$ cat src/rtl/game_stats.sv
// Breakout lives / BCD score / phase tracker. Events are rising edges of level
// inputs, and each one takes effect on the clock after its edge cycle.
module game_stats #(
    parameter int INITIAL_LIVES  = 3,
    parameter int TOTAL_BLOCKS   = 208,
    parameter int RESPAWN_FRAMES = 60
) (
    input  logic        clk,
    input  logic        nRst,
    input  logic        frame_pulse,
    input  logic        start,
    input  logic        ball_lost,
    input  logic        block_hit,
    input  logic        stats_clear,
    output logic [2:0]  lives,
    output logic [11:0] score,
    output logic [2:0]  phase,
    output logic        respawn,
    output logic        stop_game
);
    typedef enum logic [2:0] {
        IDLE    = 3'd0,
        PLAYING = 3'd1,
        RESPAWN = 3'd2,
        OVER    = 3'd3,
        WON     = 3'd4
    } phase_e;

    localparam logic [2:0] LIVES_INIT  = 3'(INITIAL_LIVES);
    localparam logic [7:0] BLOCKS_INIT = 8'(TOTAL_BLOCKS);
    localparam logic [7:0] FRAMES_INIT = 8'(RESPAWN_FRAMES);

    phase_e      phase_q, phase_d;
    logic [2:0]  lives_q, lives_d;
    logic [11:0] score_q, score_d;
    logic [7:0]  blocks_q, blocks_d;
    logic [7:0]  frames_q, frames_d;
    logic        respawn_q, respawn_d;
    logic        start_prev_q, start_prev_d;
    logic        lost_prev_q, lost_prev_d;
    logic        hit_prev_q, hit_prev_d;
    logic        start_rise, lost_rise, hit_rise, level_done;

    // Saturating three-digit BCD increment.
    function automatic logic [11:0] bcd_inc(input logic [11:0] v);
        logic [11:0] r;
        r = v;
        if (v == 12'h999) begin
            r = v;
        end else if (v[3:0] != 4'd9) begin
            r[3:0] = v[3:0] + 4'd1;
        end else begin
            r[3:0] = 4'd0;
            if (v[7:4] != 4'd9) begin
                r[7:4] = v[7:4] + 4'd1;
            end else begin
                r[7:4]  = 4'd0;
                r[11:8] = v[11:8] + 4'd1;
            end
        end
        return r;
    endfunction

    assign start_rise = start & ~start_prev_q;
    assign lost_rise  = ball_lost & ~lost_prev_q;
    assign hit_rise   = block_hit & ~hit_prev_q;

    always_comb begin
        phase_d      = phase_q;
        lives_d      = lives_q;
        score_d      = score_q;
        blocks_d     = blocks_q;
        frames_d     = frames_q;
        respawn_d    = 1'b0;
        level_done   = 1'b0;
        start_prev_d = start;
        lost_prev_d  = ball_lost;
        hit_prev_d   = block_hit;
        if (stats_clear) begin
            phase_d  = IDLE;
            lives_d  = LIVES_INIT;
            score_d  = 12'h000;
            blocks_d = BLOCKS_INIT;
        end else begin
            case (phase_q)
                IDLE, OVER, WON: begin
                    if (start_rise) begin
                        phase_d  = PLAYING;
                        lives_d  = LIVES_INIT;
                        score_d  = 12'h000;
                        blocks_d = BLOCKS_INIT;
                    end
                end
                PLAYING: begin
                    if (hit_rise) begin
                        score_d  = bcd_inc(score_q);
                        blocks_d = blocks_q - 8'd1;
                        if (blocks_q == 8'd1) begin
                            phase_d    = WON;
                            level_done = 1'b1;
                        end
                    end
                    // Clearing the level on the same cycle outranks losing the ball.
                    if (lost_rise && !level_done) begin
                        if (lives_q <= 3'd1) begin
                            lives_d = 3'd0;
                            phase_d = OVER;
                        end else begin
                            lives_d  = lives_q - 3'd1;
                            phase_d  = RESPAWN;
                            frames_d = FRAMES_INIT;
                        end
                    end
                end
                RESPAWN: begin
                    if (frames_q == 8'd0) begin
                        if (!ball_lost) begin
                            phase_d   = PLAYING;
                            respawn_d = 1'b1;
                        end
                    end else if (frame_pulse) begin
                        frames_d = frames_q - 8'd1;
                    end
                end
                default: phase_d = IDLE;
            endcase
        end
    end

    // Edge history resets high so a level already asserted at release is not an event.
    always_ff @(posedge clk or negedge nRst) begin
        if (!nRst) begin
            phase_q      <= IDLE;
            lives_q      <= LIVES_INIT;
            score_q      <= 12'h000;
            blocks_q     <= BLOCKS_INIT;
            frames_q     <= 8'd0;
            respawn_q    <= 1'b0;
            start_prev_q <= 1'b1;
            lost_prev_q  <= 1'b1;
            hit_prev_q   <= 1'b1;
        end else begin
            phase_q      <= phase_d;
            lives_q      <= lives_d;
            score_q      <= score_d;
            blocks_q     <= blocks_d;
            frames_q     <= frames_d;
            respawn_q    <= respawn_d;
            start_prev_q <= start_prev_d;
            lost_prev_q  <= lost_prev_d;
            hit_prev_q   <= hit_prev_d;
        end
    end

    assign lives     = lives_q;
    assign score     = score_q;
    assign phase     = phase_q;
    assign respawn   = respawn_q;
    assign stop_game = (phase_q != PLAYING);

endmodule

$ cat config.mk
export PLATFORM = ihp-sg13g2
export DESIGN_NAME = game_stats
export DESIGN_NICKNAME = d
export VERILOG_FILES = /design/src/rtl/game_stats.sv
export SDC_FILE = /design/constraint.sdc
export NUM_CORES = 1
export LEC_CHECK = 0
export BUFFER_PORTS_ARGS = -buffer_cell sg13g2_buf_1
export CAP_MARGIN = 20
export CORE_MARGIN = 24
export CORE_UTILIZATION = 53
export DETAILED_ROUTE_END_ITERATION = 8
export GPL_TIMING_DRIVEN = 0
export PLACE_DENSITY_LB_ADDON = 0.2
export SLEW_MARGIN = 5
export SYNTH_ARGS = -nofsm -noshare
export SYNTH_HDL_FRONTEND = slang
export SYNTH_SLANG_ARGS = --single-unit
$ cat constraint.sdc
create_clock -name clk -period 1.1 [get_ports clk]
set_clock_uncertainty 0.1 [all_clocks]
set_input_delay 0.165 -clock clk [delete_from_list [all_inputs] [get_ports clk]]
set_output_delay 0.165 -clock clk [all_outputs]
set_load 0.01 [all_outputs]
$ cat ihp-sg13g2_excerpts/config.mk
# Some lines of ihp-sg13g2/config.mk
# A value set with ?= is a default, which the design's own settings replace.
export DONT_USE_CELLS += \
sg13g2_lgcp_1 \
sg13g2_sighold \
sg13g2_slgcp_1 \
sg13g2_dfrbp_2
export IO_PLACER_V ?= Metal2
export IO_PLACER_H ?= Metal3
export MIN_ROUTING_LAYER    ?= Metal2
export MAX_ROUTING_LAYER    ?= Metal5
$ cat ihp-sg13g2_excerpts/tech.lef
# Some lines of ihp-sg13g2/lef/sg13g2_tech.lef
LAYER Metal1
  TYPE ROUTING ;
  DIRECTION HORIZONTAL ;
  PITCH 0.42 ;
  WIDTH 0.16 ;
END Metal1
LAYER Metal2
  TYPE ROUTING ;
  DIRECTION VERTICAL ;
  PITCH 0.48 ;
  WIDTH 0.20 ;
END Metal2
LAYER Metal3
  TYPE ROUTING ;
  DIRECTION HORIZONTAL ;
  PITCH 0.42 ;
  WIDTH 0.20 ;
END Metal3
LAYER Metal4
  TYPE ROUTING ;
  DIRECTION VERTICAL ;
  PITCH 0.48 ;
  WIDTH 0.20 ;
END Metal4
LAYER Metal5
  TYPE ROUTING ;
  DIRECTION HORIZONTAL ;
  PITCH 0.42 ;
  WIDTH 0.20 ;
END Metal5
# Some lines of ihp-sg13g2/lef/sg13g2_stdcell.lef
SITE CoreSite
  CLASS CORE ;
  SIZE 0.48 BY 3.78 ;
END CoreSite
$ cat ihp-sg13g2_excerpts/setRC.tcl
# Some lines of ihp-sg13g2/setRC.tcl
# kohm/um and pF/um, for estimates until the routed wires are extracted.
set_layer_rc -layer Metal2 -resistance 2.53519E-03 -capacitance 1.69121E-04
set_layer_rc -layer Metal3 -resistance 1.54329E-03 -capacitance 1.82832E-04
set_layer_rc -layer Metal4 -resistance 6.31424E-04 -capacitance 1.66454E-04
set_layer_rc -layer Metal5 -resistance 6.84051E-04 -capacitance 8.57431E-05
set_wire_rc -signal -resistance 2.07259E-03 -capacitance 1.73072E-04
set_wire_rc -clock -resistance 2.48603E-03 -capacitance 1.44812E-04
$ cat ihp-sg13g2_excerpts/cells.lib
/* An excerpt, not the whole library; the values are those that the flow read. Cells: for some kinds
   of gate, the type with the most total area after synthesis of run 1. Some cells of the worst
   setup path after synthesis of run 1 are included. Some of that path's arcs have their delay
   table, with only the index points near the path's slews and loads. Where several tables fit an
   arc's edges, the slowest sets its delay; tables that set no delay on this path are left out.
   Everything else is left out. */
/* ihp-sg13g2/lib/sg13g2_stdcell_typ_1p20V_25C.lib */
library (sg13g2_stdcell_typ_1p20V_25C) {
  delay_model : table_lookup;
  capacitive_load_unit (1,pf);
  leakage_power_unit : "1pW";
  time_unit : "1ns";
  voltage_unit : "1V";
  nom_temperature : 25;
  nom_voltage : 1.2;
  operating_conditions (sg13g2_stdcell_typ_1p20V_25C) {
    process : 1;
    temperature : 25;
    voltage : 1.2;
  }
  lu_table_template (TIMING_DELAY_7x7ds1) {
    variable_1 : input_net_transition;
    variable_2 : total_output_net_capacitance;
  }
  cell (sg13g2_a21o_1) {
    area : 12.7008;
    cell_leakage_power : 158.296;
    pin (X) {
      direction : "output";
      function : "((A1*A2)+B1)";
    }
    pin (A1) {
      direction : "input";
      capacitance : 0.00271758;
    }
    pin (A2) {
      direction : "input";
      capacitance : 0.00280734;
    }
    pin (B1) {
      direction : "input";
      capacitance : 0.00263163;
    }
  }
  cell (sg13g2_a221oi_1) {
    area : 14.5152;
    pin (Y) {
      direction : "output";
      function : "!((A1*A2)+(B1*B2)+C1)";
      timing () {
        related_pin : "A1";
        timing_sense : negative_unate;
        timing_type : combinational;
        when : "(A2 * B1 * !B2 * !C1)";
        cell_rise (TIMING_DELAY_7x7ds1) {
          index_1 ("0.0186, 0.0966");
          index_2 ("0.001, 0.0234");
          values ( \
            "0.10679, 0.30735", \
            "0.135137, 0.3378" \
          );
        }
      }
    }
    pin (A1) {
      direction : "input";
      capacitance : 0.00296655;
    }
    pin (A2) {
      direction : "input";
      capacitance : 0.00300247;
    }
    pin (B1) {
      direction : "input";
      capacitance : 0.00292453;
    }
    pin (B2) {
      direction : "input";
      capacitance : 0.00302059;
    }
    pin (C1) {
      direction : "input";
      capacitance : 0.0028559;
    }
  }
  cell (sg13g2_buf_2) {
    area : 9.072;
    pin (X) {
      direction : "output";
      function : "A";
      timing () {
        related_pin : "A";
        timing_sense : positive_unate;
        timing_type : combinational;
        cell_rise (TIMING_DELAY_7x7ds1) {
          index_1 ("0.0186, 0.0966, 0.174");
          index_2 ("0.001, 0.0468, 0.078");
          values ( \
            "0.0560683, 0.126202, 0.169967", \
            "0.0935084, 0.164723, 0.20844", \
            "0.117733, 0.190429, 0.234213" \
          );
        }
      }
    }
    pin (A) {
      direction : "input";
      capacitance : 0.00261926;
    }
  }
  cell (sg13g2_dfrbpq_1) {
    area : 48.9888;
    cell_leakage_power : 510.516;
    pin (Q) {
      direction : "output";
      function : "IQ";
      timing () {
        related_pin : "CLK";
        timing_sense : non_unate;
        timing_type : rising_edge;
        cell_fall (TIMING_DELAY_7x7ds1) {
          index_1 ("0.0186, 0.0966");
          index_2 ("0.001, 0.0234, 0.039");
          values ( \
            "0.154285, 0.209118, 0.243731", \
            "0.191894, 0.246853, 0.281603" \
          );
        }
      }
    }
    pin (CLK) {
      direction : "input";
      capacitance : 0.00276968;
    }
    pin (D) {
      direction : "input";
      capacitance : 0.00141962;
    }
    pin (RESET_B) {
      direction : "input";
      capacitance : 0.00508666;
    }
    ff (IQ,IQN) {
      clear : "RESET_B'";
      clocked_on : "CLK";
      next_state : "D";
    }
  }
  cell (sg13g2_mux2_1) {
    area : 18.144;
    pin (X) {
      direction : "output";
      function : "(!S*A0)+(S*A1)";
      timing () {
        related_pin : "S";
        timing_sense : negative_unate;
        timing_type : combinational;
        when : "(A0 * !A1)";
        cell_rise (TIMING_DELAY_7x7ds1) {
          index_1 ("0.0186, 0.0966");
          index_2 ("0.001, 0.0234, 0.039");
          values ( \
            "0.115562, 0.184804, 0.228487", \
            "0.148863, 0.218209, 0.261906" \
          );
        }
      }
    }
    pin (A0) {
      direction : "input";
      capacitance : 0.00278055;
    }
    pin (A1) {
      direction : "input";
      capacitance : 0.00288461;
    }
    pin (S) {
      direction : "input";
      capacitance : 0.00505031;
    }
  }
  cell (sg13g2_nand2b_2) {
    area : 14.5152;
    pin (Y) {
      direction : "output";
      function : "!(!A_N*B)";
      timing () {
        related_pin : "A_N";
        timing_sense : positive_unate;
        timing_type : combinational;
        cell_fall (TIMING_DELAY_7x7ds1) {
          index_1 ("0.0186, 0.0966");
          index_2 ("0.001, 0.0468");
          values ( \
            "0.0842136, 0.188233", \
            "0.122387, 0.226631" \
          );
        }
      }
    }
    pin (A_N) {
      direction : "input";
      capacitance : 0.00219968;
    }
    pin (B) {
      direction : "input";
      capacitance : 0.00561566;
    }
  }
  cell (sg13g2_nand3_1) {
    area : 9.072;
    pin (Y) {
      direction : "output";
      function : "!(A*B*C)";
      timing () {
        related_pin : "C";
        timing_sense : negative_unate;
        timing_type : combinational;
        cell_fall (TIMING_DELAY_7x7ds1) {
          index_1 ("0.0186, 0.0966, 0.174");
          index_2 ("0.001, 0.0234");
          values ( \
            "0.0571511, 0.192513", \
            "0.0828929, 0.223763", \
            "0.099889, 0.250183" \
          );
        }
      }
    }
    pin (A) {
      direction : "input";
      capacitance : 0.00287977;
    }
    pin (B) {
      direction : "input";
      capacitance : 0.00300949;
    }
    pin (C) {
      direction : "input";
      capacitance : 0.00297917;
    }
  }
  cell (sg13g2_nor2_1) {
    area : 7.2576;
    cell_leakage_power : 82.9235;
    pin (Y) {
      direction : "output";
      function : "!(A+B)";
    }
    pin (A) {
      direction : "input";
      capacitance : 0.00304068;
    }
    pin (B) {
      direction : "input";
      capacitance : 0.00291906;
    }
  }
  cell (sg13g2_o21ai_1) {
    area : 9.072;
    cell_leakage_power : 126.64;
    pin (Y) {
      direction : "output";
      function : "!((A1+A2)*B1)";
    }
    pin (A1) {
      direction : "input";
      capacitance : 0.00337155;
    }
    pin (A2) {
      direction : "input";
      capacitance : 0.0033406;
    }
    pin (B1) {
      direction : "input";
      capacitance : 0.00320963;
    }
  }
}
== Yosys cells after proc, flatten, opt, wreduce, memory -nomap -nowiden ==
Cells that the tools add are included.

* $add $sub $neg: 6
* Order comparisons: 1
* Eq/ne operators: 23
* Mux-type cells: 40
* Bitwise gates (word level): 7
* Reduce and logical (&&, ||, !) cells: 14

{| class="wikitable"
|+ Operator list
! kind !! count
|-
| 8-bit two-way mux || 8
|-
| 12-bit two-way mux || 4
|-
| 3-bit two-way mux || 11
|-
| 8-bit one-hot mux with 2 select lines || 2
|-
| 3-bit inequality test, second input constant || 8
|-
| 12-bit one-hot mux with 2 select lines || 1
|-
| 4-bit inequality test, second input constant || 4
|-
| 8-bit by 1-bit subtractor with 8-bit output, second input constant || 2
|-
| 4-bit by 1-bit adder with 4-bit output, second input constant || 3
|-
| 12-bit equality test, second input constant || 1
|-
| 4-bit two-way mux || 3
|-
| 6-bit AND reduction || 2
|-
| 5-bit AND reduction || 2
|-
| 1-bit two-way mux || 9
|-
| 3-bit one-hot mux with 3 select lines || 1
|-
| 8-bit by 1-bit equality test with 1-bit output, second input constant || 1
|-
| 8-bit logical NOT || 1
|-
| 2-bit inequality test, second input constant || 4
|-
| 3-bit by 2-bit equality test with 1-bit output, second input constant || 2
|-
| 3-bit one-hot mux with 2 select lines || 1
|-
| 3-bit AND reduction || 2
|-
| 1-bit inverter || 4
|-
| 4-bit AND reduction || 1
|-
| 1-bit AND || 3
|-
| other kinds (11) || 11
|}

* Bits in registers: 38
* Output and inout port bits: 20
* Word-level logic and storage cells: 102

== Depth between registers and ports, before layout ==
Gate-level depths: netlist of run 1.

* Depth in word-level cells: 10
* Mapped depth: 7

== Worst setup path before layout of run 1 ==
OpenSTA, ideal clock, no wires.

* Path kind: register -> register
* Start point: register phase_q[2], in the netlist phase[2]
* End point: register score_q[2], in the netlist score[2]
* Arrival: 1069 ps
* Required time: 882 ps
* Slack: -187 ps
* Stages on the path, launching flop included: 8
* Clock period less this slack: 1287 ps
* Path through: dfrbpq_1 > buf_8 > nand2b_2 > a21o_1 > a221oi_1 > buf_2 > nand3_1 > mux2_1

* Longest elaborated chain between the ends: 4

{| class="wikitable"
|+ Ends and longest elaborated chain
! what !! RTL line !! RTL
|-
| start, declared || 33 || <nowiki>phase_e phase_q, phase_d;</nowiki>
|-
| start signal, assigned || 143 || <nowiki>phase_q <= phase_d;</nowiki>
|-
| 3-bit by 2-bit equality test with 1-bit output, or another cell as far along || 85 || <nowiki>case (phase_q)</nowiki>
|-
| 3-bit OR reduction || 85 ||
|-
| 3-bit inequality test (no line), or another cell as far along || n/a ||
|-
| 4-bit AND reduction (no line) / 12-bit two-way mux (equally long branches) || n/a ||
|-
| end signal, assigned || 145 || <nowiki>score_q <= score_d;</nowiki>
|-
| end, declared || 35 || <nowiki>logic [11:0] score_q, score_d;</nowiki>
|}

Several ways; a longest one is shown, not always the timed one.
A chain may end at the register's enable or synchronous reset.

== Worst setup path after layout of run 1 ==
* Start point: register phase_q[1], in the netlist phase[1]
* End point: register blocks_q[7]

* Longest elaborated chain between the ends: 4

{| class="wikitable"
|+ Ends and longest elaborated chain
! what !! RTL line !! RTL
|-
| 3-bit by 2-bit equality test with 1-bit output, or another cell as far along || 85 ||
|-
| 3-bit OR reduction || 85 ||
|-
| 3-bit inequality test (no line), or another cell as far along || n/a ||
|-
| 3-bit AND reduction (no line) / 8-bit two-way mux (equally long branches) || n/a ||
|-
| end signal, assigned || 146 || <nowiki>blocks_q <= blocks_d;</nowiki>
|-
| end, declared || 36 || <nowiki>logic [7:0] blocks_q, blocks_d;</nowiki>
|}

Several ways; a longest one is shown, not always the timed one.

== Use of the excerpt's cells after synthesis of run 1 ==
{| class="wikitable"
|+ Instances and area
! library cell !! count !! area (um2)
|-
| dfrbpq_1 || 38 || 1861.6
|-
| o21ai_1 || 27 || 244.9
|-
| nor2_1 || 26 || 188.7
|-
| a21o_1 || 14 || 177.8
|-
| mux2_1 || 6 || 108.9
|-
| nand3_1 || 10 || 90.7
|-
| a221oi_1 || 6 || 87.1
|-
| buf_2 || 3 || 27.2
|-
| nand2b_2 || 1 || 14.5
|-
| types not in the excerpt (21) || 132 || 1224.7
|-
| all cells || 263 || 4026.1
|}

== Slew, load and delay along the worst setup path after synthesis of run 1 ==
OpenSTA, ideal clock, no wires.

* Path kind: register -> register
* Launch clock arrival: 0.0000 ns

{| class="wikitable"
|+ Arcs
! library cell !! arc !! edges !! input slew (ns) !! load (pF) !! arc delay (ns) !! output arrival (ns)
|-
| dfrbpq_1 || CLK->Q || rise->fall || 0.0000 || 0.0184 || 0.1879 || 0.1879
|-
| buf_8 || A->X || fall->fall || 0.0644 || 0.0252 || 0.0935 || 0.2814
|-
| nand2b_2 || A_N->Y || fall->fall || 0.0265 || 0.0174 || 0.1253 || 0.4067
|-
| a21o_1 || A1->X || fall->fall || 0.0832 || 0.0150 || 0.1568 || 0.5635
|-
| a221oi_1 || A1->Y || fall->rise || 0.0623 || 0.0027 || 0.1376 || 0.7012
|-
| buf_2 || A->X || rise->rise || 0.1042 || 0.0227 || 0.1297 || 0.8309
|-
| nand3_1 || C->Y || rise->fall || 0.0595 || 0.0050 || 0.0954 || 0.9262
|-
| mux2_1 || S->X || fall->rise || 0.0801 || 0.0014 || 0.1431 || 1.0693
|}

* Arrival: 1.0693 ns
* Required time: 0.8819 ns
* Slack: -0.1874 ns

==> results.toml, run 1 <==
[worst_setup_path]
path_cells = "buf_8, or2_1, a21o_1, buf_2, a221oi_1, buf_2, nand3_1, a21oi_1"
slowest_delay_ns = 0.20
worstPathRequired_ns = 1.10
worst_setup_path_start_kind = "register"
reg2regPathDepth = 8
slowest_stage = "dfrbpq_2"
cpMostUsedCell = "buf_2"
endpoint_kind = "register"
crit_type = "register to register"
cp_max_fo = 7
worstPathArrival_ns = 1.40

[layout]
antennaDiodeCount = 0
nNetsFinal = 380
area_delta_synth_final_pct = 33.9
fillers = 311
fin_util = 0.746
stdcell_area_mm2 = 0.00539
drive_gt1_frac = 0.233

[clock_tree]
path_clk_slew_ns = 0.04
cts_tree = "done"
worstSkewPairLatency_ns = 0.23
numCtsBuffers = 9
cts_root_buf = "buf_4"
cts_buffer_depth = 2
htreeDepth = 3
cts.sinks = 38

[logic_synthesis]
synthCells = 263
synth_top_area_share = 0.462
yosys.area.top_type = "dfrbpq_1"
synthTopCellsByCount = "dfrbpq_1, o21ai_1, nor2_1"
synth_area_leaders = "dfrbpq_1, o21ai_1, nor2_1, a21o_1, a21oi_1"
ys.flop_type = "dfrbpq_1"
synthesis.area_mm2 = 0.00403
yosys_warnings = 1
syn-num-nets = 270
synth.distinct_cells = 30
yosys.cell_count.top_type = "dfrbpq_1"
avgSynthCellArea_um2 = 15.3
synth_seq_cells = 38
ys_seq_area_frac = 0.462

[power_and_ir_drop]
p_total_mw = 4.56
ir_drop_mv = 5.45
power_leakage_nw = 154
power_density_mw_per_mm2 = 846

[grt]
metal3_usage = 0.102
antenna_found_initial = 0
grt_max_degree = 9
grt_pass1_wl_mm = 13.7
metal2_usage = 0.173
top_usage_layer = "Metal2"
grt_pass1_vias = 2181
grt_overflow = 0
grtUsagemetal4 = 0.00128
grt_usage = 0.0668

[drt]
postRouteAntennaNets = 0
routedWlPerCell_um = 24.4
viasPerCell = 6.24
routed_wl_mm = 9.19
num_vias = 2354
drtIter0Drc = 208
firstDrtPassIters = 4
drc_errors = 0

[run_status]
violations = "setup timing"
status = "finished, violations left"

[floorplanning]
core-area_mm2 = 0.00722
rows = 22
die_h_um = 135
floorplan.initialDensity = 0.557
dieArea_mm2 = 0.0183
ioPinCount = 27
die_x_um = 135
nWellTaps = 0

[hold_path]
hold_depth = 4
hp-class = "input pin to register"

[sta]
hold_viol = 0
maxSlewHeadroom = 0.900
setup-tns-final_ns = -6.39
finalCritPeriodShare = 1.27
report.final.setup_viol = 35
drv_fanout = 0
grt_setup_unrepaired = "yes"
slew_violations = 0
fmax_mhz = 718
tightestPinTransition_ns = 0.251
min_period_ns = 1.39
worst_slack_ns = -0.293

[run]
max_cap_viol_count = 0

[placed_design]
routabilityCongestion = 0.485
placed_area_mm2 = 0.00435
dp.final_hpwl_mm = 5.82
io_buffers = 26
-- path summary, 6_finish.rpt --
kind | startpoint | to | slack [ns]
min reg2reg | frames_q[7] | frames_q[7] | 0.19
min | ball_lost | respawn | 0.11
min in group asynchronous | nRst | score[11] | 0.24
max reg2reg | phase[1] | blocks_q[7] | -0.29
max | phase[1] | blocks_q[7] | -0.29
max in group asynchronous | nRst | score[3] | 0.26
-- flip-flops by register name, indices dropped and copies added, names as in the netlist, 3 cells and up --
signal / cells
frames_q: 8
score: 12
blocks_q: 8
phase: 3
lives: 3
-- kinds of logic after synthesis --
| family | Yosys count | synth area share |
|---|---|---|
| and+or+nand+nor | 125 | 0.290 |
| AOI/OAI and AO/OA | 65 | 0.168 |
| DFF | 38 | 0.462 |
| buffers and inverters | 27 | 0.0455 |
| muxes | 6 | 0.0270 |
| xor gates and xnor gates | 2 | 0.00721 |
-- critical path, delay by kind of cell (launching register included) --
kind / cells / cell delay, ns
compound gates: 3 / 0.43
buf+inv: 3 / 0.32
flops: 1 / 0.20
simple gates: 2 / 0.21
-- where the power goes --
group | total, mW | switching, mW | internal (mW)
registers | 2.26 | 0.131 | 2.13
logic | 1.61 | 0.794 | 0.820
clock network | 0.685 | 0.339 | 0.346
total | 4.56 | 1.26 | 3.30
-- per-layer routing --
layer	part of all wire	wire length [µm]
Metal5	0	0
Metal4	0.052	476
Metal3	0.41	3800
Metal2	0.53	4920
-- cells in the final DEF, fill, tap and decap left out, drive strengths merged, types with 3 or more instances in the layout --
master	Yosys	routed
or3	3	3
dlygate4sd3	0	3
inv	19	21
a221oi	6	6
a21o	14	14
a21oi	17	17
nor4	4	4
and4	4	4
nor2	27	27
mux2	6	6
nor2b	8	8
nand3	10	10
buf	8	117
nand2b	13	13
dfrbpq	38	38
o21ai	27	27
nor3	13	13
nand3b	4	4
nand2	9	9
or2	6	6
nand4	9	9
and2	12	12
-- per-stage QoR --
stage               cells  hold WS (ns)  worst slack [ns]
global placement      289         0.165            -0.329
global route          377         0.112            -0.373
detailed placement    303         0.166            -0.546
finish                377         0.110            -0.293
floorplan             263         0.116            -0.165
CTS                   357        0.0983            -0.199
-- layout make-up --
| class | instances | area (µm²) | area share |
|---|---|---|---|
| multi-input combinational | 198 | 2170 | 0.403 |
| sequential | 38 | 1880 | 0.349 |
| timing repair buffer | 101 | 976 | 0.181 |
| clock buffer | 13 | 160 | 0.0296 |
| inverter | 19 | 105 | 0.0195 |
| buffer | 6 | 87.1 | 0.0162 |
| clock inverter | 2 | 10.9 | 0.00202 |
-- what timing repair did --
item,in CTS,in global routing
resized for setup,54,29
endpoints found under the hold margin,3,0
hold buffers,3,0
endpoints found under the setup margin,35,36
pin swaps,40,25
setup buffers,39,23
No activity file was read; power rests on OpenSTA's default activity.
==> run 2, diff against run 1 <==
- SETUP_SLACK_MARGIN: not set -> 0.2
==> run 2 against run 1 <==
The run still ends with setup timing unresolved. Non-clock buffer count grew 5. Cell count grew 1.6%. Clock-buffer cell count grew 1. Critical path depth grew 3. Clock power grew 2%. Hold slack lost 0.0093 ns. Sequential power is essentially flat. First-iteration DRC count grew 8.7%. Sequential cell count is the same. Sequential share of layout area shrank 0.57 points.
==> results.toml, run 2 (synthesized netlist as in run 1, its figures left out) <==
[clock_tree]
cts_buffer_depth = 2
path_clk_slew_ns = 0.04
numCtsBuffers = 9
htreeDepth = 3
cts_tree = "done"
worstSkewPairLatency_ns = 0.22
cts_root_buf = "buf_4"
cts.sinks = 38

[floorplanning]
nWellTaps = 0
die_x_um = 135
dieArea_mm2 = 0.0183
core-area_mm2 = 0.00722
die_h_um = 135
ioPinCount = 27
floorplan.initialDensity = 0.557
rows = 22

[worst_setup_path]
worstPathArrival_ns = 1.41
path_buf_inv = 6
crit_type = "register to register"
slowest_stage = "dfrbpq_2"
path_cells = "buf_8, buf_16, nand2b_2, a21o_1, buf_1, buf_1, o21ai_1, buf_2, buf_8, nor2_1, mux2_1"
slowest_delay_ns = 0.19
worstPathRequired_ns = 1.10
cp_max_fo = 6
worst_setup_path_start_kind = "register"
endpoint_kind = "register"
path_delay_family = "buffers and inverters"

[layout]
fillers = 315
multi_input_area_mm2 = 0.00213
largest_register_ffs = 12
antennaDiodeCount = 0
nNetsFinal = 385
final_cell_mix = "buf_1, o21ai_1, dfrbpq_1"
layout.area.seq_mm2 = 0.00189
final_common_cell = "buf_1"
area_delta_synth_final_pct = 36.8
drive_gt1_frac = 0.240

[run_status]
violations = "setup timing"
status = "finished, violations left"

[drt]
drc_errors = 0
num_vias = 2440
viasPerCell = 6.37
routedWlPerCell_um = 24.8
drtIter0Drc = 226
routed_wl_mm = 9.50
postRouteAntennaNets = 0
firstDrtPassIters = 4

[run]
max_cap_viol_count = 0

[sta]
slew_violations = 0
drv_fanout = 0
hold_viol = 0
fin_worst_hold_slack_ns = 0.101
worst_slack_ns = -0.306
grt_setup_unrepaired = "yes"
min_period_ns = 1.41
maxSlewHeadroom = 0.888
report.final.setup_viol = 35
finalCritPeriodShare = 1.28
tightestPinTransition_ns = 0.280
fmax_mhz = 711

[placed_design]
routabilityCongestion = 0.470
pre_cts_slack_ns = -0.553
dp.final_hpwl_mm = 5.76
io_buffers = 26

[grt]
grt_overflow = 0
antenna_found_initial = 0
grt_max_degree = 9
grt_usage = 0.0692
grt_pass1_vias = 2252
grt_pass1_wl_mm = 14.2

[power_and_ir_drop]
power_leakage_nw = 149
ir_drop_mv = 9.81
power_density_mw_per_mm2 = 853
power_switching_mw = 1.29
seqPwrFrac = 0.480
p_comb_frac = 0.371
clkPwrFrac = 0.149
p_int_mw = 3.41
swShare = 0.274

[hold_path]
hp-class = "input pin to asynchronous set/reset pin"
## run 2: cell count changes in the layout (fill, tap and decap cells not counted), sizes merged
| cell | before | now |
|---|---|---|
| buf | 117 | 123 |
## run 2: through the flow
step           cell area, µm²  TNS (ns)  std cells   util  power, mW
6_report                 5510     -7.53        383  0.762       4.70
2_1_floorplan            4060     -1.16        263      -       2.96
4_1_cts                  5330     -5.76        367  0.737       4.54
3_5_place_dp             4350    -11.94        303  0.602       3.27
5_1_grt                  5510     -9.71        383  0.762       4.93
3_3_place_gp             4250    -18.19        289  0.588       3.21
## run 2: timing repair
action / 4_1_cts / 5_1_grt
cloned: 0 / 0
setup buffers: 46 / 15
pin swaps: 41 / 22
gates resized for setup: 67 / 18
hold endpoints to repair: 2 / 1
hold buffers: 2 / 1
setup endpoints to repair: 37 / 48
## run 2: metal layers
| metal | wire (µm) | GRT usage | vias to the layer above |
|---|---|---|---|
| Metal5 | 78 | 0 | - |
| Metal4 | 929 | 0.00281 | 8 |
| Metal3 | 3890 | 0.103 | 148 |
| Metal2 | 4600 | 0.181 | 1094 |
| Metal1 | - | - | 1190 |
## run 2: path summary, 6_finish.rpt
check | start | end | slack, ns | cells after the start
worst max-delay path | phase[2] | score[2] | -0.31 | 11
worst min-delay path | nRst | respawn | 0.10 | 1
worst max register to register | phase[2] | score[2] | -0.31 | 11
worst min register to register | frames_q[7] | frames_q[7] | 0.19 | 1
max in group asynchronous | nRst | score[8] | 0.28 | 3
min in group clk | frame_pulse | frames_q[0] | 0.13 | 3
## run 2: final cells by class
cell class,count,area share
multi-input cells,198,0.386
flip-flops and latches,38,0.343
repair buffers,104,0.200
clock buffers,14,0.0303
plain buffers,8,0.0191
inverters,19,0.0191
clock inverters,2,0.00198
## run 2: power groups by stage
stage | logic, mW | registers (mW) | clock network [mW]
floorplan | 0.678 | 2.28 | 0
global placement | 0.916 | 2.29 | 0
detailed placement | 1.01 | 2.26 | 0
CTS | 1.58 | 2.25 | 0.713
global route | 1.88 | 2.27 | 0.775
finish | 1.74 | 2.25 | 0.700
## run 2: worst register-to-register path, delay by kind of cell, from the launching register on
| kind | cells | stage delay, ns |
|---|---|---|
| simple gates | 2 | 0.15 |
| flops | 1 | 0.19 |
| compound gates | 2 | 0.25 |
| mux | 1 | 0.11 |
| buf+inv | 6 | 0.49 |
==> run 3, diff against run 2 <==
- BUFFER_PORTS_ARGS: -buffer_cell sg13g2_buf_1 -> -buffer_cell sg13g2_buf_2
- CORE_MARGIN: 24 -> not set
==> run 3 against run 2 <==
The run still ends with setup timing unresolved. Routed wire length decreased by 2.4%. Clock power decreased by 0.7%. Worst setup slack got worse by 0.038 ns. Largest cell class unchanged. Maximum frequency decreased by 2.6%.
==> results.toml, run 3 (synthesized netlist as in run 1, its figures left out) <==
[power_and_ir_drop]
power_leakage_nw = 151
power_density_mw_per_mm2 = 847
p_total_mw = 4.70
ir_drop_mv = 11.6

[placed_design]
io_buffers = 26
routabilityCongestion = 0.472
pre_cts_slack_ns = -0.529
dp.final_hpwl_mm = 5.68

[layout]
final_cell_mix = "buf_1, buf_2, o21ai_1"
final_common_cell = "buf_1"
largest_register_ffs = 12
antennaDiodeCount = 0
area_delta_synth_final_pct = 37.8
fillers = 287
drive_gt1_frac = 0.323
fin_util = 0.768
nNetsFinal = 380

[clock_tree]
numCtsBuffers = 9
htreeDepth = 3
cts.sinks = 38
cts_buffer_depth = 2
cts_tree = "done"
worstSkewPairLatency_ns = 0.23
path_clk_slew_ns = 0.04
cts_root_buf = "buf_4"

[worst_setup_path]
r2r_slack_ns = -0.34
cp_max_fo = 4
endpoint_kind = "register"
worstPathRequired_ns = 1.11
path_buf_inv = 6
crit_type = "register to register"
path_cells = "buf_8, buf_16, nand2b_2, buf_2, buf_2, a21oi_2, buf_2, o21ai_1, buf_1, o21ai_1, a21oi_1"
worstPathArrival_ns = 1.45
worst_setup_path_start_kind = "register"
slowest_stage = "dfrbpq_2"
cpMostUsedCell = "buf_2"
path_delay_family = "buffers and inverters"
slowest_delay_ns = 0.19

[grt]
grt_pass1_wl_mm = 14.1
grt_usage = 0.0858
antenna_found_initial = 0
grt_max_degree = 9
grt_pass1_vias = 2327
grt_overflow = 0

[run_status]
status = "finished, violations left"
violations = "setup timing"

[sta]
min_period_ns = 1.44
drv_fanout = 0
fin_worst_hold_slack_ns = 0.0816
worst_slack_ns = -0.344
report.final.setup_viol = 35
slew_violations = 0
hold_viol = 0
tightestPinTransition_ns = 0.268
fmax_mhz = 693
maxSlewHeadroom = 0.893
finalCritPeriodShare = 1.31
grt_setup_unrepaired = "yes"

[drt]
viasPerCell = 6.30
num_vias = 2381
routed_wl_mm = 9.27
firstDrtPassIters = 4
drc_errors = 0
routedWlPerCell_um = 24.5
postRouteAntennaNets = 0
drtIter0Drc = 149

[floorplanning]
nWellTaps = 0
rows = 22
die_h_um = 122
core-area_mm2 = 0.00722
ioPinCount = 27
dieArea_mm2 = 0.0149
die_x_um = 122
floorplan.initialDensity = 0.557

[hold_path]
hp-class = "input pin to register"

[run]
max_cap_viol_count = 0
## run 3: cell count changes in the layout (fill, tap and decap cells not counted), moves of 2 or more
cell	previous run	this run
a21oi_1	9	6
nor3_1	7	5
buf_2	18	44
nor3_2	6	8
a21oi_2	8	11
dfrbpq_2	16	14
dfrbpq_1	22	24
buf_1	78	47
## run 3: cell type report
| class | instances | area (µm²) | share of cell area |
|---|---|---|---|
| buffer | 8 | 120 | 0.0216 |
| clock buffer | 14 | 167 | 0.0301 |
| clock inverter | 2 | 10.9 | 0.00196 |
| inverter | 19 | 107 | 0.0193 |
| multi-input combinational | 198 | 2160 | 0.389 |
| sequential | 38 | 1890 | 0.340 |
| timing repair buffer | 99 | 1100 | 0.198 |
## run 3: final timing paths
check	cells past startpoint	startpoint	end
worst min-delay path	4	ball_lost	respawn
worst max-delay path	11	phase[2]	score[6]
min in group asynchronous	2	nRst	lost_prev_q
max in group asynchronous	4	nRst	blocks_q[5]
worst max register to register	11	phase[2]	score[6]
worst min register to register	1	frames_q[7]	frames_q[7]
## run 3: worst min-delay path, cell delays in order
cell and delay (ns):
buf_2 0.07, nor2_1 0.04, nand4_1 0.06, nor2_1 0.04
## run 3: metal layers
metal | wire length [µm] | GRT usage
Metal2 | 4760 | 0.223
Metal3 | 3750 | 0.128
Metal5 | 0 | 0
Metal4 | 762 | 0.00384
## run 3: what timing repair did
action,CTS,global route
hold endpoints to repair,3,0
pin swaps,34,21
hold buffers,3,0
gates resized for setup,61,28
endpoints found under the setup margin,61,50
setup buffers,37,19
## run 3: metrics by stage
step                instance area [µm²]  TNS [ns]  std cells
finish                             5550     -8.53        378
global route                       5550    -10.79        378
CTS                                5290     -6.18        359
detailed placement                 4400    -13.97        303
global placement                   4300     -5.29        289
floorplan                          4060     -1.16        263
## run 3: where the power goes
| group | internal, mW | total (mW) | switching, mW |
|---|---|---|---|
| clock network | 0.356 | 0.695 | 0.339 |
| logic | 0.930 | 1.75 | 0.816 |
| registers | 2.13 | 2.26 | 0.123 |
| total | 3.42 | 4.70 | 1.28 |
